The PDK used here is ASAP7 with modified .lib files: the timing, capacitance and power values were changed, while the .lef, .gds and wire RC files are unchanged. All results below are for the modified .lib, and differ from what the original PDK gives.

### src/rtl/debouncer_botones.sv
// Per-button two-flop synchroniser plus a debounce FSM. It emits one registered
// pulse per confirmed press and a debounced level for each button.
module debouncer_botones #(
  parameter int CANT_BOTONES   = 4,
  parameter int CICLOS_ESTABLE = 1000000,
  parameter int ANCHO_CONTADOR = 20
) (
  input  logic                    i_clock,
  input  logic                    i_reset,
  input  logic [CANT_BOTONES-1:0] i_botones,
  output logic [CANT_BOTONES-1:0] o_botones_pulso,
  output logic [CANT_BOTONES-1:0] o_botones_estado,
  output logic                    o_algun_pulso
);

  typedef enum logic [1:0] {
    REPOSO      = 2'd0,
    ESPERA_ALTO = 2'd1,
    PULSADO     = 2'd2,
    ESPERA_BAJO = 2'd3
  } estado_t;

  // Last count value of a stable run; the counter never goes past it.
  localparam logic [ANCHO_CONTADOR-1:0] CNT_MAX = ANCHO_CONTADOR'(CICLOS_ESTABLE - 1);

  logic [CANT_BOTONES-1:0] sync1;
  logic [CANT_BOTONES-1:0] sync2;
  logic [CANT_BOTONES-1:0] s;
  logic [CANT_BOTONES-1:0] pulso_next;

  always_ff @(posedge i_clock) begin
    if (i_reset) begin
      sync1 <= '0;
      sync2 <= '0;
    end else begin
      sync1 <= i_botones;
      sync2 <= sync1;
    end
  end

  assign s = sync2;

  for (genvar gi = 0; gi < CANT_BOTONES; gi++) begin : g_boton
    estado_t                   st_q;
    estado_t                   st_n;
    logic [ANCHO_CONTADOR-1:0] cnt_q;
    logic [ANCHO_CONTADOR-1:0] cnt_n;
    logic                      nivel_q;
    logic                      nivel_n;
    logic                      pulso_q;
    logic                      pulso_n;

    always_ff @(posedge i_clock) begin
      if (i_reset) begin
        st_q    <= REPOSO;
        cnt_q   <= '0;
        nivel_q <= 1'b0;
        pulso_q <= 1'b0;
      end else begin
        st_q    <= st_n;
        cnt_q   <= cnt_n;
        nivel_q <= nivel_n;
        pulso_q <= pulso_n;
      end
    end

    always_comb begin
      st_n    = st_q;
      cnt_n   = cnt_q;
      nivel_n = nivel_q;
      pulso_n = 1'b0;
      case (st_q)
        REPOSO: begin
          if (s[gi]) begin
            st_n  = ESPERA_ALTO;
            cnt_n = '0;
          end
        end
        ESPERA_ALTO: begin
          if (!s[gi]) begin
            st_n  = REPOSO;
            cnt_n = '0;
          end else if (cnt_q == CNT_MAX) begin
            st_n    = PULSADO;
            cnt_n   = '0;
            nivel_n = 1'b1;
            pulso_n = 1'b1;
          end else begin
            cnt_n = cnt_q + ANCHO_CONTADOR'(1);
          end
        end
        PULSADO: begin
          if (!s[gi]) begin
            st_n  = ESPERA_BAJO;
            cnt_n = '0;
          end
        end
        ESPERA_BAJO: begin
          // A bounce back to 1 returns to PULSADO silently: still the same press.
          if (s[gi]) begin
            st_n  = PULSADO;
            cnt_n = '0;
          end else if (cnt_q == CNT_MAX) begin
            st_n    = REPOSO;
            cnt_n   = '0;
            nivel_n = 1'b0;
          end else begin
            cnt_n = cnt_q + ANCHO_CONTADOR'(1);
          end
        end
        default: begin
          st_n  = REPOSO;
          cnt_n = '0;
        end
      endcase
    end

    assign pulso_next[gi]       = pulso_n;
    assign o_botones_pulso[gi]  = pulso_q;
    assign o_botones_estado[gi] = nivel_q;
  end

  // Built from the next-state pulses so it lines up with o_botones_pulso.
  always_ff @(posedge i_clock) begin
    if (i_reset) begin
      o_algun_pulso <= 1'b0;
    end else begin
      o_algun_pulso <= |pulso_next;
    end
  end

endmodule

### config.mk
export PLATFORM = asap7
export DESIGN_NAME = debouncer_botones
export DESIGN_NICKNAME = d
export VERILOG_FILES = /design/src/rtl/debouncer_botones.sv
export SDC_FILE = /design/constraint.sdc
export NUM_CORES = 1
export LEC_CHECK = 0
export BC_NLDM_LIB_FILES = /design/modified/asap7sc7p5t_AO_RVT_FF_nldm_211120.lib /design/modified/asap7sc7p5t_INVBUF_RVT_FF_nldm_220122.lib /design/modified/asap7sc7p5t_OA_RVT_FF_nldm_211120.lib /design/modified/asap7sc7p5t_SIMPLE_RVT_FF_nldm_211120.lib /design/modified/asap7sc7p5t_SEQ_RVT_FF_nldm_220123.lib
export BUFFER_PORTS_ARGS = -buffer_cell BUFx2_ASAP7_75t_R
export CAP_MARGIN = 20
export CORE_MARGIN = 2
export CORE_UTILIZATION = 65
export CORNER = BC
export CTS_CLUSTER_SIZE = 25
export DETAILED_ROUTE_END_ITERATION = 8
export GPL_TIMING_DRIVEN = 0
export PLACE_DENSITY = 0.89
export SYNTH_ARGS = -nofsm -noshare
export SYNTH_HDL_FRONTEND = slang
export SYNTH_SLANG_ARGS = --single-unit
### constraint.sdc
# times in ps, capacitances in fF
create_clock -name i_clock -period 440 [get_ports i_clock]
set_input_delay 44 -clock i_clock [delete_from_list [all_inputs] [get_ports i_clock]]
set_output_delay 44 -clock i_clock [all_outputs]
set_load 1 [all_outputs]
### asap7_excerpts/config.mk
# From asap7/config.mk (excerpt)
# A value set with ?= is a default, which the design's own settings replace.
export DONT_USE_CELLS          = *x1p*_ASAP7* *xp*_ASAP7*
export DONT_USE_CELLS          += SDF* ICG*
export MIN_ROUTING_LAYER       ?= M2
export MIN_CLK_ROUTING_LAYER   ?= M4
export MAX_ROUTING_LAYER       ?= M7
### asap7_excerpts/tech.lef
# From asap7/lef/asap7_tech_1x_201209.lef (excerpt)
LAYER M2
  TYPE ROUTING ;
  DIRECTION HORIZONTAL ;
  WIDTH 0.018 ;
  PITCH 0.045 0.036 ;
END M2
LAYER M3
  TYPE ROUTING ;
  DIRECTION VERTICAL ;
  PITCH 0.036 ;
  WIDTH 0.018 ;
END M3
LAYER M4
  TYPE ROUTING ;
  DIRECTION HORIZONTAL ;
  PITCH 0.048 ;
  WIDTH 0.024 ;
END M4
LAYER M5
  TYPE ROUTING ;
  DIRECTION VERTICAL ;
  PITCH 0.048 ;
  WIDTH 0.024 ;
END M5
LAYER M6
  TYPE ROUTING ;
  DIRECTION HORIZONTAL ;
  PITCH 0.064 ;
  WIDTH 0.032 ;
END M6
LAYER M7
  TYPE ROUTING ;
  DIRECTION VERTICAL ;
  PITCH 0.064 ;
  WIDTH 0.032 ;
  TYPE ROUTING ;
  DIRECTION VERTICAL ;
END M7
# From asap7/lef/asap7sc7p5t_28_R_1x_220121a.lef (excerpt)
SITE asap7sc7p5t
  CLASS CORE ;
  SIZE 0.054 BY 0.270 ;
END asap7sc7p5t
### asap7_excerpts/setRC.tcl
# From asap7/setRC.tcl (excerpt)
# kohm/um and fF/um, for estimates until the routed wires are extracted.
set_layer_rc -layer M2 -resistance 4.62311E-02 -capacitance 1.84542E-01
set_layer_rc -layer M3 -resistance 3.63251E-02 -capacitance 1.53955E-01
set_layer_rc -layer M4 -resistance 2.03083E-02 -capacitance 1.89434E-01
set_layer_rc -layer M5 -resistance 1.93005E-02 -capacitance 1.71593E-01
set_layer_rc -layer M6 -resistance 1.18619E-02 -capacitance 1.76146E-01
set_layer_rc -layer M7 -resistance 1.25311E-02 -capacitance 1.47030E-01
set_wire_rc -signal -resistance 3.23151E-02 -capacitance 1.73323E-01
set_wire_rc -clock -resistance 5.13971E-02 -capacitance 1.44549E-01
### asap7_excerpts/modified/cells.lib
/* Modified .lib (not the original ASAP7 values) */
/* An excerpt, not the whole library; the values are the modified ones that the flow read. It holds,
   for a selection of cell families, the type with the most total area after synthesis of run 1.
   Some cells of the worst setup path after layout of run 1 are included. Some of that path's arcs
   have their delay table, with only the index points near the path's slews and loads. Where several
   tables fit an arc's edges, the slowest sets its delay; tables that set no delay on this path are
   left out. The other tables are samples, cut to their first index points. All files have the units
   and conditions of the first. Everything else is left out. */
/* /design/modified/asap7sc7p5t_AO_RVT_FF_nldm_211120.lib (modified) */
library (asap7sc7p5t_AO_RVT_FF_nldm_211120) {
  delay_model : table_lookup;
  capacitive_load_unit (1,ff);
  leakage_power_unit : "1pW";
  time_unit : "1ps";
  voltage_unit : "1V";
  input_threshold_pct_fall : 50;
  input_threshold_pct_rise : 50;
  nom_voltage : 0.77;
  output_threshold_pct_fall : 50;
  output_threshold_pct_rise : 50;
  slew_lower_threshold_pct_fall : 10;
  slew_lower_threshold_pct_rise : 10;
  slew_upper_threshold_pct_fall : 90;
  slew_upper_threshold_pct_rise : 90;
  lu_table_template (delay_template_7x7_x1) {
    variable_1 : input_net_transition;
    variable_2 : total_output_net_capacitance;
  }
  cell (AO21x1_ASAP7_75t_R) {
    area : 0.08748;
    leakage_power () {
      value : 57.4106;
    }
    pin (Y) {
      direction : output;
      function : "(A1 * A2) + (B)";
      max_capacitance : 46.08;
      timing () {
        related_pin : "A1";
        timing_sense : positive_unate;
        timing_type : combinational;
        cell_rise (delay_template_7x7_x1) {
          index_1 ("20, 40, 80");
          index_2 ("0.72, 1.44");
          values ( \
            "10.0964, 11.694", \
            "11.4828, 13.1005", \
            "13.399, 15.0631" \
          );
        }
      }
    }
    pin (A1) {
      direction : input;
      capacitance : 0.638608;
      rise_capacitance : 0.638608;
      fall_capacitance : 0.629945;
    }
    pin (A2) {
      direction : input;
      capacitance : 0.653198;
      rise_capacitance : 0.653198;
      fall_capacitance : 0.653021;
    }
    pin (B) {
      direction : input;
      capacitance : 0.653497;
      rise_capacitance : 0.645623;
      fall_capacitance : 0.653497;
    }
  }
}
/* /design/modified/asap7sc7p5t_INVBUF_RVT_FF_nldm_220122.lib (modified) */
library (asap7sc7p5t_INVBUF_RVT_FF_nldm_211120) {
  lu_table_template (delay_template_7x7_x1) {
    variable_1 : input_net_transition;
    variable_2 : total_output_net_capacitance;
  }
  power_lut_template (power_template_7x7_x1) {
    variable_1 : input_transition_time;
    variable_2 : total_output_net_capacitance;
  }
  cell (BUFx2_ASAP7_75t_R) {
    area : 0.0729;
    leakage_power () {
      value : 70.4527;
    }
    pin (Y) {
      direction : output;
      function : "A";
      max_capacitance : 92.16;
      timing () {
        related_pin : "A";
        timing_sense : positive_unate;
        timing_type : combinational;
        cell_rise (delay_template_7x7_x1) {
          index_1 ("5, 10, 20, 40");
          index_2 ("2.88, 5.76, 11.52");
          values ( \
            "16.206, 20.5942, 28.8974", \
            "17.8496, 22.2405, 30.5422", \
            "20.7582, 25.1379, 33.4385", \
            "24.8069, 29.201, 37.5808" \
          );
        }
      }
    }
    pin (A) {
      direction : input;
      capacitance : 0.611665;
      rise_capacitance : 0.611665;
      fall_capacitance : 0.611308;
    }
  }
  cell (INVx1_ASAP7_75t_R) {
    area : 0.04374;
    leakage_power () {
      value : 32.6162;
    }
    pin (Y) {
      direction : output;
      function : "!A";
      max_capacitance : 46.08;
      timing () {
        related_pin : "A";
        timing_sense : negative_unate;
        timing_type : combinational;
        cell_rise (delay_template_7x7_x1) {
          index_1 ("5, 10, 20");
          index_2 ("0.72, 1.44, 2.88");
          values ( \
            "3.60364, 4.97388, 7.65702", \
            "4.62915, 6.14069, 8.81174", \
            "6.08044, 8.08822, 11.252" \
          );
        }
      }
      internal_power () {
        related_pin : "A";
        rise_power (power_template_7x7_x1) {
          index_1 ("5, 10");
          index_2 ("0.72, 1.44, 2.88");
          values ( \
            "0.152992, 0.157567, 0.161322", \
            "0.147305, 0.150059, 0.152846" \
          );
        }
      }
    }
    pin (A) {
      direction : input;
      capacitance : 0.546973;
      rise_capacitance : 0.546942;
      fall_capacitance : 0.546973;
    }
  }
}
/* /design/modified/asap7sc7p5t_OA_RVT_FF_nldm_211120.lib (modified) */
library (asap7sc7p5t_OA_RVT_FF_nldm_211120) {
  lu_table_template (delay_template_7x7_x1) {
    variable_1 : input_net_transition;
    variable_2 : total_output_net_capacitance;
  }
  cell (OA21x2_ASAP7_75t_R) {
    area : 0.10206;
    pin (Y) {
      direction : output;
      function : "(A1 * B) + (A2 * B)";
      max_capacitance : 92.16;
      timing () {
        related_pin : "B";
        timing_sense : positive_unate;
        timing_type : combinational;
        when : "(A1 * !A2)";
        cell_rise (delay_template_7x7_x1) {
          index_1 ("5, 10");
          index_2 ("1.44, 2.88");
          values ( \
            "17.5182, 20.2732", \
            "18.5098, 21.263" \
          );
        }
      }
    }
    pin (A1) {
      direction : input;
      capacitance : 0.593623;
      rise_capacitance : 0.585715;
      fall_capacitance : 0.593623;
    }
    pin (A2) {
      direction : input;
      capacitance : 0.62255;
      rise_capacitance : 0.62255;
      fall_capacitance : 0.622484;
    }
    pin (B) {
      direction : input;
      capacitance : 0.610868;
      rise_capacitance : 0.610868;
      fall_capacitance : 0.604082;
    }
  }
  cell (OA31x2_ASAP7_75t_R) {
    area : 0.2187;
    leakage_power () {
      value : 75.3973;
    }
    pin (Y) {
      direction : output;
      function : "(A1 * B1) + (A2 * B1) + (A3 * B1)";
      max_capacitance : 92.16;
    }
    pin (A1) {
      direction : input;
      capacitance : 0.937785;
      rise_capacitance : 0.920382;
      fall_capacitance : 0.937785;
    }
    pin (A2) {
      direction : input;
      capacitance : 0.941919;
      rise_capacitance : 0.926644;
      fall_capacitance : 0.941919;
    }
    pin (A3) {
      direction : input;
      capacitance : 1.11234;
      rise_capacitance : 1.11234;
      fall_capacitance : 1.11082;
    }
    pin (B1) {
      direction : input;
      capacitance : 0.533917;
      rise_capacitance : 0.533917;
      fall_capacitance : 0.526694;
    }
  }
}
/* /design/modified/asap7sc7p5t_SIMPLE_RVT_FF_nldm_211120.lib (modified) */
library (asap7sc7p5t_SIMPLE_RVT_FF_nldm_250407) {
  lu_table_template (delay_template_7x7) {
    variable_1 : input_net_transition;
    variable_2 : total_output_net_capacitance;
  }
  power_lut_template (power_template_7x7) {
    variable_1 : input_transition_time;
    variable_2 : total_output_net_capacitance;
  }
  cell (AND4x1_ASAP7_75t_R) {
    area : 0.10206;
    cell_leakage_power : 31.6415;
    leakage_power () {
      value : 31.6415;
    }
    pin (Y) {
      direction : output;
      function : "(A * B * C * D)";
      max_capacitance : 46.08;
      timing () {
        related_pin : "A";
        timing_sense : positive_unate;
        timing_type : combinational;
        cell_rise (delay_template_7x7) {
          index_1 ("5, 10");
          index_2 ("0.72, 1.44, 2.88");
          values ( \
            "16.1792, 18.6317, 22.7486", \
            "17.1631, 19.6145, 23.7211" \
          );
        }
      }
    }
    pin (A) {
      direction : input;
      capacitance : 0.499768;
      rise_capacitance : 0.498855;
      fall_capacitance : 0.499768;
    }
    pin (B) {
      direction : input;
      capacitance : 0.466533;
      rise_capacitance : 0.466533;
      fall_capacitance : 0.45852;
    }
    pin (C) {
      direction : input;
      capacitance : 0.465204;
      rise_capacitance : 0.465204;
      fall_capacitance : 0.45648;
    }
    pin (D) {
      direction : input;
      capacitance : 0.478843;
      rise_capacitance : 0.478843;
      fall_capacitance : 0.469564;
    }
  }
  cell (NAND2x1_ASAP7_75t_R) {
    area : 0.08748;
    cell_leakage_power : 67.9112;
    leakage_power () {
      value : 67.9112;
    }
    pin (Y) {
      direction : output;
      function : "(!A) + (!B)";
      max_capacitance : 46.08;
      timing () {
        related_pin : "A";
        timing_sense : negative_unate;
        timing_type : combinational;
        cell_rise (delay_template_7x7) {
          index_1 ("5, 10");
          index_2 ("0.72, 1.44");
          values ( \
            "5.27336, 6.6349", \
            "6.38791, 7.75758" \
          );
        }
      }
    }
    pin (A) {
      direction : input;
      capacitance : 0.863184;
      rise_capacitance : 0.863184;
      fall_capacitance : 0.836248;
    }
    pin (B) {
      direction : input;
      capacitance : 0.86444;
      rise_capacitance : 0.863152;
      fall_capacitance : 0.86444;
    }
  }
  cell (NOR2x1_ASAP7_75t_R) {
    area : 0.08748;
    cell_leakage_power : 36.6983;
    leakage_power () {
      value : 36.6983;
    }
    pin (Y) {
      direction : output;
      function : "(!A * !B)";
      max_capacitance : 46.08;
      timing () {
        related_pin : "A";
        timing_sense : negative_unate;
        timing_type : combinational;
        cell_rise (delay_template_7x7) {
          index_1 ("5, 10, 20");
          index_2 ("0.72, 1.44, 2.88");
          values ( \
            "4.32459, 5.52863, 7.88357", \
            "5.10138, 6.34385, 8.71057", \
            "6.10214, 7.5835, 10.2133" \
          );
        }
      }
    }
    pin (A) {
      direction : input;
      capacitance : 1.10033;
      rise_capacitance : 1.06328;
      fall_capacitance : 1.10033;
    }
    pin (B) {
      direction : input;
      capacitance : 1.11523;
      rise_capacitance : 1.11523;
      fall_capacitance : 1.11325;
    }
  }
  cell (OR3x1_ASAP7_75t_R) {
    area : 0.08748;
    cell_leakage_power : 69.1664;
    leakage_power () {
      value : 69.1664;
    }
    pin (Y) {
      direction : output;
      function : "(A) + (B) + (C)";
      max_capacitance : 46.08;
      internal_power () {
        related_pin : "C";
        rise_power (power_template_7x7) {
          index_1 ("5, 10");
          index_2 ("0.72, 1.44");
          values ( \
            "0.500826, 0.517215", \
            "0.488358, 0.50139" \
          );
        }
      }
    }
    pin (A) {
      direction : input;
      capacitance : 0.555641;
      rise_capacitance : 0.555641;
      fall_capacitance : 0.554597;
    }
    pin (B) {
      direction : input;
      capacitance : 0.521209;
      rise_capacitance : 0.511241;
      fall_capacitance : 0.521209;
    }
    pin (C) {
      direction : input;
      capacitance : 0.549328;
      rise_capacitance : 0.538189;
      fall_capacitance : 0.549328;
    }
  }
  cell (OR4x1_ASAP7_75t_R) {
    area : 0.10206;
    pin (Y) {
      direction : output;
      function : "(A) + (B) + (C) + (D)";
      max_capacitance : 46.08;
      timing () {
        related_pin : "D";
        timing_sense : positive_unate;
        timing_type : combinational;
        cell_rise (delay_template_7x7) {
          index_1 ("20, 40");
          index_2 ("2.88, 5.76, 11.52");
          values ( \
            "16.9355, 23.0262, 35.0262", \
            "19.5609, 25.6867, 37.7031" \
          );
        }
      }
    }
    pin (A) {
      direction : input;
      capacitance : 0.558391;
      rise_capacitance : 0.558391;
      fall_capacitance : 0.557073;
    }
    pin (B) {
      direction : input;
      capacitance : 0.521598;
      rise_capacitance : 0.511822;
      fall_capacitance : 0.521598;
    }
    pin (C) {
      direction : input;
      capacitance : 0.520484;
      rise_capacitance : 0.509716;
      fall_capacitance : 0.520484;
    }
    pin (D) {
      direction : input;
      capacitance : 0.535877;
      rise_capacitance : 0.52417;
      fall_capacitance : 0.535877;
    }
  }
  cell (XNOR2x2_ASAP7_75t_R) {
    area : 0.16038;
    cell_leakage_power : 125.036;
    leakage_power () {
      value : 125.036;
    }
    pin (Y) {
      direction : output;
      function : "(A * B) + (!A * !B)";
      max_capacitance : 92.16;
      timing () {
        related_pin : "A";
        timing_sense : non_unate;
        timing_type : combinational;
        cell_rise (delay_template_7x7) {
          index_1 ("5, 10");
          index_2 ("1.44, 2.88, 5.76");
          values ( \
            "15.1368, 16.792, 19.7637", \
            "15.9802, 17.6394, 20.608" \
          );
        }
      }
    }
    pin (A) {
      direction : input;
      capacitance : 0.995661;
      rise_capacitance : 0.989764;
      fall_capacitance : 0.995661;
    }
    pin (B) {
      direction : input;
      capacitance : 0.933193;
      rise_capacitance : 0.933193;
      fall_capacitance : 0.84476;
    }
  }
}
/* /design/modified/asap7sc7p5t_SEQ_RVT_FF_nldm_220123.lib (modified) */
library (asap7sc7p5t_SEQ_RVT_FF_nldm_220123) {
  lu_table_template (delay_template_7x7) {
    variable_1 : input_net_transition;
    variable_2 : total_output_net_capacitance;
  }
  power_lut_template (passive_power_template_7x1) {
    variable_1 : input_transition_time;
  }
  cell (DFFHQNx1_ASAP7_75t_R) {
    area : 0.2916;
    leakage_power () {
      value : 117.544;
    }
    pin (QN) {
      direction : output;
      function : "IQN";
      max_capacitance : 46.08;
      timing () {
        related_pin : "CLK";
        timing_sense : non_unate;
        timing_type : rising_edge;
        cell_rise (delay_template_7x7) {
          index_1 ("10, 20, 40");
          index_2 ("2.88, 5.76");
          values ( \
            "48.0387, 57.9981", \
            "50.8711, 60.8098", \
            "54.915, 64.8525" \
          );
        }
      }
    }
    pin (CLK) {
      direction : input;
      capacitance : 0.605532;
      rise_capacitance : 0.600241;
      fall_capacitance : 0.605532;
      internal_power () {
        when : "(!D * !QN)";
        fall_power (passive_power_template_7x1) {
          index_1 ("5, 10, 20");
          values ( \
            "0.868626, 0.861615, 0.855374" \
          );
        }
      }
    }
    pin (D) {
      direction : input;
      capacitance : 0.720766;
      rise_capacitance : 0.720766;
      fall_capacitance : 0.718337;
    }
    ff (IQN,IQNN) {
      clocked_on : "CLK";
      next_state : "!D";
    }
  }
}
Results with the modified .lib:
; ---- After elaboration in Yosys (flattened, before gate mapping)
; Index checks and enable logic that the tools add are counted.
[op_classes]
n_addsub = 4
eq_ne = 48
mux = 84
n_reduce_logical = 21
[op_table]
columns = operator, n
row1 = $mux W20, 20
row2 = $pmux W20 S4, 4
row3 = $add A20 B1 Y20 const B, 4
row4 = $eq A20 B20 Y1 const B, 4
row5 = $mux W2, 24
row6 = $ne A2 B2 Y1 const B, 24
row7 = $pmux W2 S4, 4
row8 = $mux W1, 28
row9 = $ne A3 B3 Y1 const B, 8
row10 = $reduce_and A5 Y1, 4
row11 = $eq A2 B2 Y1 const B, 8
row12 = $reduce_and A4 Y1, 4
row13 = $eq A2 B1 Y1 const B, 4
row14 = $logic_not A2 Y1, 4
row15 = $pmux W1 S2, 4
row16 = $reduce_and A2 Y1, 4
row17 = $reduce_bool A2 Y1, 4
row18 = $reduce_or A4 Y1, 1
[word_totals]
reg_bits = 105
inputBits = 6
output_inout_bits = 9

; ---- Logic depth before layout (Yosys ltp)
; Gate-level depths: netlist of run 1.
[logic_depth]
depth_word = 5
ltp_mapped = 8

; ---- Worst setup path after synthesis of run 1
; OpenSTA, ideal clock, no wires.
[synth_path]
path_kind = reg-to-reg
from = register g_boton[3].cnt_q[0]
to = register g_boton[3].cnt_q[12]
setup_ps = 8.4
arrival_ps = 198.1
t_required_ps = 431.6
slack_ps = 233.5
stages_incl_launch_ff = 8
path_buffers = 2
period_less_slack_ps = 206.5
path_cell_list = DFFHQNx1 > OR5x1 > BUFx3 > OR5x1 > OA31x2 > BUFx6f > OA211x2 > OA21x2
[synth_between]
elab_chain_len = 4
word_cells_on_any_way = 6
[synth_rtl]
columns = element, line
row1 = "start, declared", 46  ; logic [ANCHO_CONTADOR-1:0] cnt_q;
row2 = "start signal, assigned", 61  ; cnt_q <= cnt_n;
row3 = $add A20 B1 Y20 or $eq A20 B20 Y1 (tied branches), -
row4 = $mux W20 (*), "83, 103"
row5 = $mux W20 (on tied branches), "100, 80"
row6 = $pmux W20 S4 (*), 72  ; case (st_q)
; Every way passes the cells marked *; elsewhere a longest branch is shown, timed or not.
; A chain may end at the register's enable or synchronous reset.

; ---- Worst setup path after layout of run 1
[layout_path]
from = register g_boton[0].cnt_q[0]
to = register g_boton[0].cnt_q[9]
[layout_between]
elab_chain_len = 4
word_cells_on_any_way = 6
[layout_rtl]
columns = element, line
row1 = "start, declared", 46
row2 = "start signal, assigned", 61
row3 = $add A20 B1 Y20 or $eq A20 B20 Y1 (tied branches), -
row4 = $mux W20 (*), "83, 103"
row5 = $mux W20 (on tied branches), "100, 80"
row6 = $pmux W20 S4 (*), 72
; Marks and branches as above.

; ---- Cells and area after synthesis of run 1, for the excerpt's cell types
[synth_cell_usage]
columns = lib_cell, n, area_um2
row1 = DFFHQNx1, 105, 30.618
row2 = OR3x1, 57, 4.986
row3 = INVx1, 88, 3.849
row4 = AO21x1, 43, 3.762
row5 = NOR2x1, 42, 3.674
row6 = BUFx2, 41, 2.989
row7 = OR4x1, 29, 2.960
row8 = AND4x1, 28, 2.858
row9 = OA31x2, 11, 2.406
row10 = NAND2x1, 21, 1.837
row11 = XNOR2x2, 10, 1.604
row12 = OA21x2, 14, 1.429
row13 = other types (21), 212, 24.626
row14 = all cells, 701, 87.597

; ---- Worst setup path after layout of run 1, arc by arc
; Extracted parasitics: loads include the wires, and delays are computed at the effective capacitance, not at the whole load.
[layout_launch]
path_kind = reg-to-reg
launch_clock_arrival_ps = 55.3
[layout_path_arcs]
columns = lib_cell, pins, edges, input_wire_delay_ps, input_transition_ps, load_fF, cell_delay_ps
row1 = DFFHQNx1, CLK -> QN, rise -> rise, 0.0, 24.3, 3.56, 53.9
row2 = OR4x1, D -> Y, rise -> rise, 0.5, 33.2, 4.96, 22.8
row3 = OR3x1, C -> Y, rise -> rise, 0.5, 26.3, 0.73, 12.4
row4 = BUFx2, A -> Y, rise -> rise, 0.1, 6.0, 6.86, 22.1
row5 = OA31x2, A1 -> Y, rise -> rise, 0.8, 26.0, 6.19, 37.3
row6 = BUFx2, A -> Y, rise -> rise, 0.6, 26.5, 8.12, 29.4
row7 = AO21x1, A1 -> Y, rise -> rise, 1.3, 30.7, 0.66, 10.7
row8 = OA21x2, B -> Y, rise -> rise, 0.0, 5.4, 0.93, 16.6
[layout_capture]
arrival_ps = 264.4
t_required_ps = 487.6
slack_ps = 223.2

Results with the modified .lib:
==> reports/metrics.cfg, run 1 <==
[clock_network]
clkTransAtPathRegs_ps=24
tritoncts=built
clock_sink_count=105
post_cts.repair.setup_buffers=0
cell_at_the_root_of_the_clock_tree=BUFx4_ASAP7_75t_R
h-tree-depth=3
cts_buffer_depth=2
hold_buffers=4
cts.repair.resized=0
worstSkewPairLatency_ps=58
tritoncts.num_buffers=9

[synthesis]
synthArstFlopShare_pct=0
yosys_warnings=1
share_of_synthesized_area_occupied_by_flip_flops_and_latches_pct=35.0
netlist_instances=701
synthFlopType=DFFHQNx1_ASAP7_75t_R
syn_nets=707
yosysUniqueCellTypes=33
synth_area_um2=87.6
postSynthAreaPerCell_um2=0.125
ys_seq_elements=105

[pwr]
finalPower_mw=0.735
power-per-cell-area_nw_per_um2=7910
internal_power_mw=0.567
irDropWorstVdd_uv=2740
sequential_power_share_pct=59.0
share_clk_of_total_power_pct=32.3
swShare_pct=22.8
power.static_leakage_nw=42.8
pwr-share-comb_pct=8.7
switching_power_mw=0.167

[worst_setup_path]
critPathLaunchType=flip-flop
worst_path_largest_cell_delay_ps=54
crit_type=flip-flop to flip-flop
worst_setup_path_startpoint=g_boton[0].cnt_q[0]$_SDFFE_PP0P_
worst-endpoint-arrival_ps=264
critical-path-top-delay-family=compound AO/OA/AOI/OAI gates
cp_cell_sequence=OR4x1 > OR3x1 > BUFx2 > OA31x2 > BUFx2 > AO21x1 > OA21x2
critical-path-top-cell-by-count=BUFx2_ASAP7_75t_R
critical_path.reg2reg.startpoint=g_boton[0].cnt_q[0]$_SDFFE_PP0P_
crit_path_top_delay_cell=DFFHQNx1_ASAP7_75t_R
worst_setup_path_end_kind=flip-flop
critPathBufInv=2
crit_required_ps=488
crit_fanout=10

[sta]
final.setup.worst_slack_ps=223
clk_skew_ps=5.44
final.period_utilization_pct=49.3
grt_setup_unrepaired=false
fmax_mhz=4610
slew_headroom_pct=83.2
shortest_clock_period_the_worst_path_allows_after_layout_ps=217
timing_max_transition_violations_final=0
final-setup-viol-count=0
hold_violations=0
worst_pin_slew_ps=53.8
totalNegativeSetupSlack_ps=0

[floorplanning]
floorplan.die_area_um2=244
number_of_top_level_design_ports=15
core_um2=131
die_height_um=15.6
dieWidth_um=15.6
initial_utilization_pct=66.8
fp-row-count=42

[global_routing]
grt_use_total_pct=8.06
via_count_of_the_first_global_routing_pass=5911
first_pass_grt_wire_length_um=2680
grt_overflow=0
grt_start_max_net_pins=16

[route]
routed-via-count=6517
detail_route.wl_per_cell_um=2.00
m3_length_um=840
routed_wirelength_um=1640
post-route-drc-count=0
ant_nets=0
routed_via_density=7.97
firstDrtPassIters=4
drt_iter0_drc=171
m4RoutedLength_um=159
route.layer.m2.wl_um=614

[cells_and_area]
finish.net_count=735
multi_input_comb_area_um2=49.6
synthToLayoutAreaGrowth_pct=6.09
antenna_cells=0
mostFrequentLayoutCell=DFFHQNx1_ASAP7_75t_R
fill_cells=604
mostFrequentLayoutCells=105 x DFFHQNx1_ASAP7_75t_R, 88 x INVx1_ASAP7_75t_R, 60 x BUFx2_ASAP7_75t_R
sequential_cell_area_um2=30.6
layout-drive-gt1-share_pct=27.7

[placement]
numPortBuffers=13
gp_routability_congestion=0.526
post-place-ws_ps=224
place.detailed.hpwl_um=1190

[flow_run]
cap_violations=0

[worst_hold_path]
timing.hold.worst.class=primary input to flip-flop
holdCritStartpoint=i_botones[3]

[run_status]
run_status=complete, no violations

-- worst reg2reg max path: cells and delay by family, from the launching register on --
kind | cells | stage delay (ps)
AOI/OAI and AO/OA | 3 | 67
DFF | 1 | 54
buffers and inverters | 2 | 52
and+or+nand+nor | 2 | 36
-- cell type report --
cell class | instances | share of cell area [%]
tap | 84 | 2.64
timing repair buffer | 17 | 1.33
clock buffer | 15 | 1.65
multi-input combinational | 462 | 53.4
buffer | 46 | 3.75
sequential | 105 | 32.9
inverter | 88 | 4.14
clock inverter | 1 | 0.126
-- cell families (layout without fill, tap and decap cells) --
logic type	after synthesis	in the layout	synth area share [%]
xor+xnor	16	16	2.93
compound gates	151	151	21.6
flops	105	105	35.0
simple gates	295	295	32.1
buf+inv	134	167	8.37
-- stage by stage --
step / utilization, % / cell area (µm²) / hold WS, ps / cells
after global routing: 70.9 / 92.9 / 5.68 / 818
after CTS: 70.9 / 92.9 / 7.14 / 818
after detailed placement: 69.4 / 91.0 / 32.6 / 798
final: 70.9 / 92.9 / 7.66 / 818
after floorplan: - / 87.6 / 31.9 / 701
after global placement: 69.4 / 91.0 / 32.2 / 798
-- sequential cells by signal (all words and copies together), names as in the netlist --
| signal | cells |
|---|---|
| g_boton.st_q | 8 |
| g_boton.pulso_q | 4 |
| o_algun_pulso | 1 |
| sync1 | 4 |
| g_boton.cnt_q | 80 |
| s | 4 |
| g_boton.nivel_q | 4 |
-- synthesized netlist by cell type, types with 3 or more instances --
| cell | count | area share [%] |
|---|---|---|
| AND4x1_ASAP7_75t_R | 28 | 3.3 |
| AO21x1_ASAP7_75t_R | 43 | 4.3 |
| OR2x2_ASAP7_75t_R | 20 | 2.0 |
| AND5x1_ASAP7_75t_R | 13 | 1.7 |
| AND3x1_ASAP7_75t_R | 29 | 2.9 |
| XNOR2x2_ASAP7_75t_R | 10 | 1.8 |
| NAND2x1_ASAP7_75t_R | 21 | 2.1 |
| NOR2x1_ASAP7_75t_R | 42 | 4.2 |
| XOR2x2_ASAP7_75t_R | 6 | 1.1 |
| AND2x2_ASAP7_75t_R | 32 | 3.2 |
| AOI21x1_ASAP7_75t_R | 10 | 1.3 |
| OAI22x1_ASAP7_75t_R | 6 | 1.0 |
| OAI21x1_ASAP7_75t_R | 15 | 2.0 |
| OA31x2_ASAP7_75t_R | 11 | 2.7 |
| OR4x1_ASAP7_75t_R | 29 | 3.4 |
| AO32x1_ASAP7_75t_R | 11 | 1.5 |
| BUFx3_ASAP7_75t_R | 4 | 0.40 |
| OA211x2_ASAP7_75t_R | 20 | 2.7 |
| AOI211x1_ASAP7_75t_R | 4 | 0.80 |
| OA21x2_ASAP7_75t_R | 14 | 1.6 |
| OR5x1_ASAP7_75t_R | 14 | 1.9 |
| NOR3x1_ASAP7_75t_R | 10 | 1.8 |
| INVx1_ASAP7_75t_R | 88 | 4.4 |
| OR3x1_ASAP7_75t_R | 57 | 5.7 |
| DFFHQNx1_ASAP7_75t_R | 105 | 35 |
| BUFx2_ASAP7_75t_R | 41 | 3.4 |
| AO31x2_ASAP7_75t_R | 8 | 2.1 |
| AO22x1_ASAP7_75t_R | 3 | 0.45 |
-- worst paths after layout --
check             slack, ps                          endpoint  depth (start not counted)
hold reg to reg          30                   s[0]$_SDFF_PP0_                          1
setup reg to reg        223  g_boton[0].cnt_q[9]$_SDFFE_PP0P_                          7
hold / removal            8               sync1[3]$_SDFF_PP0_                          3
setup / recovery        223  g_boton[0].cnt_q[9]$_SDFFE_PP0P_                          7
-- power by group through the flow --
stage,Sequential (mW),Clock [mW],Combinational (mW)
after global routing,0.434,0.247,0.0665
after detailed placement,0.451,0,0.0630
final,0.433,0.237,0.0640
after floorplan,0.450,0,0.0541
after global placement,0.451,0,0.0623
after CTS,0.433,0.238,0.0641
-- per-layer routing --
metal	vias up	part of all wire [%]	track usage, %
M1	2552	-	-
M2	3506	38	18.2
M3	422	51	17.0
M4	35	9.7	2.23
M5	2	1.4	1.39
M6	0	0	0
M7	-	0	0
No activity file was read; power rests on OpenSTA's default activity.
==> inputs of run 2 (changes only) <==
--- a/config.mk
+++ b/config.mk
@@ -9,12 +9,12 @@
 export BUFFER_PORTS_ARGS = -buffer_cell BUFx2_ASAP7_75t_R
 export CAP_MARGIN = 20
 export CORE_MARGIN = 2
-export CORE_UTILIZATION = 65
+export CORE_UTILIZATION = 63
 export CORNER = BC
 export CTS_CLUSTER_SIZE = 25
 export DETAILED_ROUTE_END_ITERATION = 8
 export GPL_TIMING_DRIVEN = 0
-export PLACE_DENSITY = 0.89
+export PLACE_DENSITY = 0.86
 export SYNTH_ARGS = -nofsm -noshare
 export SYNTH_HDL_FRONTEND = slang
 export SYNTH_SLANG_ARGS = --single-unit
==> constraint.sdc (replaced) <==
# times in ps, capacitances in fF
create_clock -name i_clock -period 224 [get_ports i_clock]
set_input_delay 22.4 -clock i_clock [delete_from_list [all_inputs] [get_ports i_clock]]
set_output_delay 22.4 -clock i_clock [all_outputs]
set_load 1 [all_outputs]
Results with the modified .lib:
==> run 2 against run 1 <==
Sequential power is 97% higher. Sequential share of layout area is 0.22 points lower. Critical path depth stayed put. Worst setup slack worse by 220 ps. Final cell count is 1.3% higher. Maximum frequency is 0.36% higher. Via count is 0.23% lower.
==> reports/metrics.cfg, run 2 (synthesized netlist as in run 1, its figures left out) <==
[cells_and_area]
fill_cells=738
sequential_cell_area_um2=30.6
largest_register_ff_count=80
finish.net_count=744
antenna_cells=0
largest_registers=g_boton.cnt_q x80, g_boton.st_q x8
mostFrequentLayoutCells=105 x DFFHQNx1_ASAP7_75t_R, 88 x INVx1_ASAP7_75t_R, 67 x BUFx2_ASAP7_75t_R
mostFrequentLayoutCell=DFFHQNx1_ASAP7_75t_R
layout.cells.non_filler=829
layout-drive-gt1-share_pct=28.5
synthToLayoutAreaGrowth_pct=6.79
max_flop_register=g_boton.cnt_q
multi_input_comb_area_um2=49.6

[worst_setup_path]
crit_fanout=10
worst_setup_path_end_kind=flip-flop
crit_required_ps=283
crit_type=flip-flop to flip-flop
worst-endpoint-arrival_ps=275
critPathLaunchType=flip-flop

[run_status]
run_status=complete, no violations

[sta]
grt_setup_unrepaired=false
worst_pin_slew_ps=54.7
hold_violations=0
slew_headroom_pct=82.9
shortest_clock_period_the_worst_path_allows_after_layout_ps=216
totalNegativeSetupSlack_ps=0
final-setup-viol-count=0
final.period_utilization_pct=96.5
timing_max_transition_violations_final=0
clk_skew_ps=4.35
fmax_mhz=4630

[route]
drt_iter0_drc=152
post-route-drc-count=0
routed_wirelength_um=1690
routed_via_density=7.84
ant_nets=0
routed-via-count=6502
detail_route.wl_per_cell_um=2.04
firstDrtPassIters=4

[clock_network]
tritoncts.num_buffers=9
tritoncts=built
h-tree-depth=3
clock_sink_count=105
post_cts.repair.setup_buffers=0
cts_buffer_depth=2
clkTransAtPathRegs_ps=26
cell_at_the_root_of_the_clock_tree=BUFx4_ASAP7_75t_R
hold_buffers=13
cts.repair.resized=0
worstSkewPairLatency_ps=56

[global_routing]
grt_start_max_net_pins=17
grt_overflow=0
first_pass_grt_wire_length_um=2740
via_count_of_the_first_global_routing_pass=5981
grt_use_total_pct=8.20

[floorplanning]
core_um2=136
number_of_top_level_design_ports=15
fp-row-count=43
floorplan.die_area_um2=249
die_height_um=15.8
initial_utilization_pct=64.4
dieWidth_um=15.8

[pwr]
power.static_leakage_nw=43.1
power-per-cell-area_nw_per_um2=15200
irDropWorstVdd_uv=5670
finalPower_mw=1.42

[placement]
gp_routability_congestion=0.525
place.detailed.hpwl_um=1220
numPortBuffers=13
post-place-cells=800

[worst_hold_path]
timing.hold.worst.class=primary input to flip-flop

[flow_run]
cap_violations=0

[run 2: cell types whose count changed in the layout (fill, tap and decap cells not counted)]
cell / delta
BUFx4f_ASAP7_75t_R: -3
INVx3_ASAP7_75t_R: +4
INVx5_ASAP7_75t_R: +1
BUFx2_ASAP7_75t_R: +7
[run 2: report_power, final]
group	internal, mW	switching [mW]	leakage, nW	total [mW]
Sequential	0.845	0.00613	13.5	0.851
Combinational	0.0665	0.0644	28.6	0.131
Clock	0.163	0.273	1.00	0.436
Total	1.07	0.344	43.1	1.42
[run 2: worst paths after layout]
path,from,to,slack (ps),cells past startpoint
worst min-delay path,i_reset,g_boton[0].cnt_q[13]$_SDFFE_PP0P_,4,4
worst min register to register,sync1[2]$_SDFF_PP0_,s[2]$_SDFF_PP0_,31,1
worst max-delay path,g_boton[3].cnt_q[0]$_SDFFE_PP0P_,g_boton[3].cnt_q[10]$_SDFFE_PP0P_,8,7
worst max register to register,g_boton[3].cnt_q[0]$_SDFFE_PP0P_,g_boton[3].cnt_q[10]$_SDFFE_PP0P_,8,7
[run 2: final cells by class]
class,instances,area share [%]
multi-input cells,462,53.1
inverters,88,4.11
clock buffers,10,1.11
well taps,86,2.68
flip-flops and latches,105,32.7
repair buffers,26,2.03
clock inverters,6,0.546
plain buffers,46,3.73
[run 2: metal layers]
layer | wire length, µm | GRT usage [%]
M6 | 0 | 0
M5 | 26 | 2.00
M3 | 877 | 17.4
M4 | 155 | 1.40
M7 | 0 | 0
M2 | 634 | 18.7
[run 2: critical path, stage by stage (launching register included)]
cell                  delay [ps]
DFFHQNx1_ASAP7_75t_R          55
OR5x1_ASAP7_75t_R             25
BUFx3_ASAP7_75t_R             20
OR5x1_ASAP7_75t_R             27
OA31x2_ASAP7_75t_R            23
BUFx3_ASAP7_75t_R             22
OA211x2_ASAP7_75t_R           32
AO21x1_ASAP7_75t_R            12
[run 2: through the flow]
step | util, % | hold WS (ps) | area (µm²) | worst slack (ps)
floorplan | - | 22.2 | 87.6 | 17.5
global placement | 66.9 | 32.4 | 91.1 | 10.6
detailed placement | 66.9 | 32.5 | 91.1 | 7.61
CTS | 68.8 | 1.85 | 93.5 | 9.96
global route | 68.8 | 1.74 | 93.5 | 3.19
finish | 68.8 | 3.96 | 93.5 | 7.95
==> inputs of run 3 (changes only) <==
--- a/config.mk
+++ b/config.mk
@@ -15,6 +15,7 @@
 export DETAILED_ROUTE_END_ITERATION = 8
 export GPL_TIMING_DRIVEN = 0
 export PLACE_DENSITY = 0.86
+export SLEW_MARGIN = 0
 export SYNTH_ARGS = -nofsm -noshare
 export SYNTH_HDL_FRONTEND = slang
 export SYNTH_SLANG_ARGS = --single-unit
==> constraint.sdc (replaced) <==
# times in ps, capacitances in fF
create_clock -name i_clock -period 240 [get_ports i_clock]
set_input_delay 24 -clock i_clock [delete_from_list [all_inputs] [get_ports i_clock]]
set_output_delay 24 -clock i_clock [all_outputs]
set_load 1 [all_outputs]
Results with the modified .lib:
==> run 3 against run 2 <==
Final cell count is the same. Total power shrank 6.7%. Utilization stayed put. Maximum frequency decreased by 0.22%.
==> reports/metrics.cfg, run 3 (synthesized netlist as in run 1, its figures left out) <==
[placement]
placed_area_um2=91.1
gp_routability_congestion=0.525
post-place-cells=800
numPortBuffers=13
place.detailed.hpwl_um=1220

[pwr]
power-per-cell-area_nw_per_um2=14100
irDropWorstVdd_uv=5270
power.static_leakage_nw=43.1

[cells_and_area]
largest_register_ff_count=80
fill_cells=738
mostFrequentLayoutCells=105 x DFFHQNx1_ASAP7_75t_R, 88 x INVx1_ASAP7_75t_R, 67 x BUFx2_ASAP7_75t_R
mostFrequentLayoutCell=DFFHQNx1_ASAP7_75t_R
post-route-cell-area_um2=93.5
synthToLayoutAreaGrowth_pct=6.79
layout.cells.non_filler=829
max_flop_register=g_boton.cnt_q
layout-drive-gt1-share_pct=28.5
finish.net_count=744
antenna_cells=0
largest_registers=g_boton.cnt_q x80, g_boton.st_q x8

[floorplanning]
number_of_top_level_design_ports=15
floorplan.die_area_um2=249
core_um2=136
dieWidth_um=15.8
initial_utilization_pct=64.4
die_height_um=15.8
fp-row-count=43

[clock_network]
cell_at_the_root_of_the_clock_tree=BUFx4_ASAP7_75t_R
clkTransAtPathRegs_ps=26
h-tree-depth=3
tritoncts.num_buffers=9
tritoncts=built
post_cts.repair.setup_buffers=0
cts_buffer_depth=2
worstSkewPairLatency_ps=57
hold_buffers=11
cts.repair.resized=0
clock_sink_count=105

[sta]
final.period_utilization_pct=90.2
timing_max_transition_violations_final=0
hold_violations=0
worst_pin_slew_ps=55.0
worst_hold_slack_ps=5.62
fmax_mhz=4620
totalNegativeSetupSlack_ps=0
clk_skew_ps=4.40
shortest_clock_period_the_worst_path_allows_after_layout_ps=217
slew_headroom_pct=82.8
final-setup-viol-count=0
grt_setup_unrepaired=false

[flow_run]
cap_violations=0

[worst_setup_path]
crit_type=flip-flop to flip-flop
worst-endpoint-arrival_ps=276
worst_setup_path_startpoint=g_boton[3].cnt_q[0]$_SDFFE_PP0P_
crit_path_top_delay_cell=DFFHQNx1_ASAP7_75t_R
critPathBufInv=2
crit_required_ps=299
critical_path.reg2reg.startpoint=g_boton[3].cnt_q[0]$_SDFFE_PP0P_
worst_path_largest_cell_delay_ps=55
critical-path-top-delay-family=compound AO/OA/AOI/OAI gates
cp_cell_sequence=OR5x1 > BUFx3 > OR5x1 > OA31x2 > BUFx3 > OA211x2 > AO21x1
crit_fanout=10
worst_setup_path_end_kind=flip-flop
critPathLaunchType=flip-flop

[route]
detail_route.wl_per_cell_um=2.04
routed-via-count=6505
routed_wirelength_um=1690
ant_nets=0
drt_iter0_drc=183
firstDrtPassIters=4
routed_via_density=7.85
post-route-drc-count=0

[global_routing]
first_pass_grt_wire_length_um=2740
grt_use_total_pct=8.19
via_count_of_the_first_global_routing_pass=5967
grt_overflow=0
grt_start_max_net_pins=17

[worst_hold_path]
timing.hold.worst.class=primary input to flip-flop
holdCritStartpoint=i_reset

[run_status]
run_status=complete, no violations

run 3: metrics by stage:
stage | utilization [%] | power, mW | setup WS, ps
2_1_floorplan | - | 0.925 | 33.5
3_3_place_gp | 66.9 | 0.941 | 26.6
3_5_place_dp | 66.9 | 0.942 | 23.6
4_1_cts | 68.7 | 1.32 | 26.0
5_1_grt | 68.8 | 1.35 | 19.2
6_report | 68.8 | 1.32 | 23.5
run 3: worst reg2reg max path, stage by stage (launching register included):
cell and delay (ps):
DFFHQNx1_ASAP7_75t_R 55, OR5x1_ASAP7_75t_R 26, BUFx3_ASAP7_75t_R 20, OR5x1_ASAP7_75t_R 28, OA31x2_ASAP7_75t_R 23, BUFx3_ASAP7_75t_R 23, OA211x2_ASAP7_75t_R 33, AO21x1_ASAP7_75t_R 12
run 3: worst paths after layout:
kind,end,slack (ps),cells past startpoint
setup / recovery,g_boton[3].cnt_q[10]$_SDFFE_PP0P_,23,7
hold / removal,g_boton[0].cnt_q[13]$_SDFFE_PP0P_,6,4
setup reg to reg,g_boton[3].cnt_q[10]$_SDFFE_PP0P_,23,7
hold reg to reg,s[2]$_SDFF_PP0_,31,1
run 3: area by class of cell:
type | instances | area (µm²) | share of cell area (%)
multi-input combinational | 462 | 49.6 | 53.1
sequential | 105 | 30.6 | 32.7
inverter | 88 | 3.85 | 4.11
buffer | 46 | 3.48 | 3.73
tap | 86 | 2.51 | 2.68
timing repair buffer | 26 | 1.90 | 2.03
clock buffer | 10 | 1.04 | 1.11
clock inverter | 6 | 0.510 | 0.546
run 3: metal layers:
layer | vias up | GRT usage [%] | routed length, µm
M6 | 0 | 0 | 0
M3 | 383 | 17.4 | 883
M5 | 0 | 2.00 | 26
M7 | - | 0 | 0
M2 | 3526 | 18.7 | 638
M1 | 2570 | - | -
M4 | 26 | 1.40 | 144
run 3: where the power goes:
part,leakage (nW),switching (mW),internal (mW)
Combinational,28.6,0.0601,0.0620
Sequential,13.5,0.00565,0.789
Clock,1.00,0.255,0.152
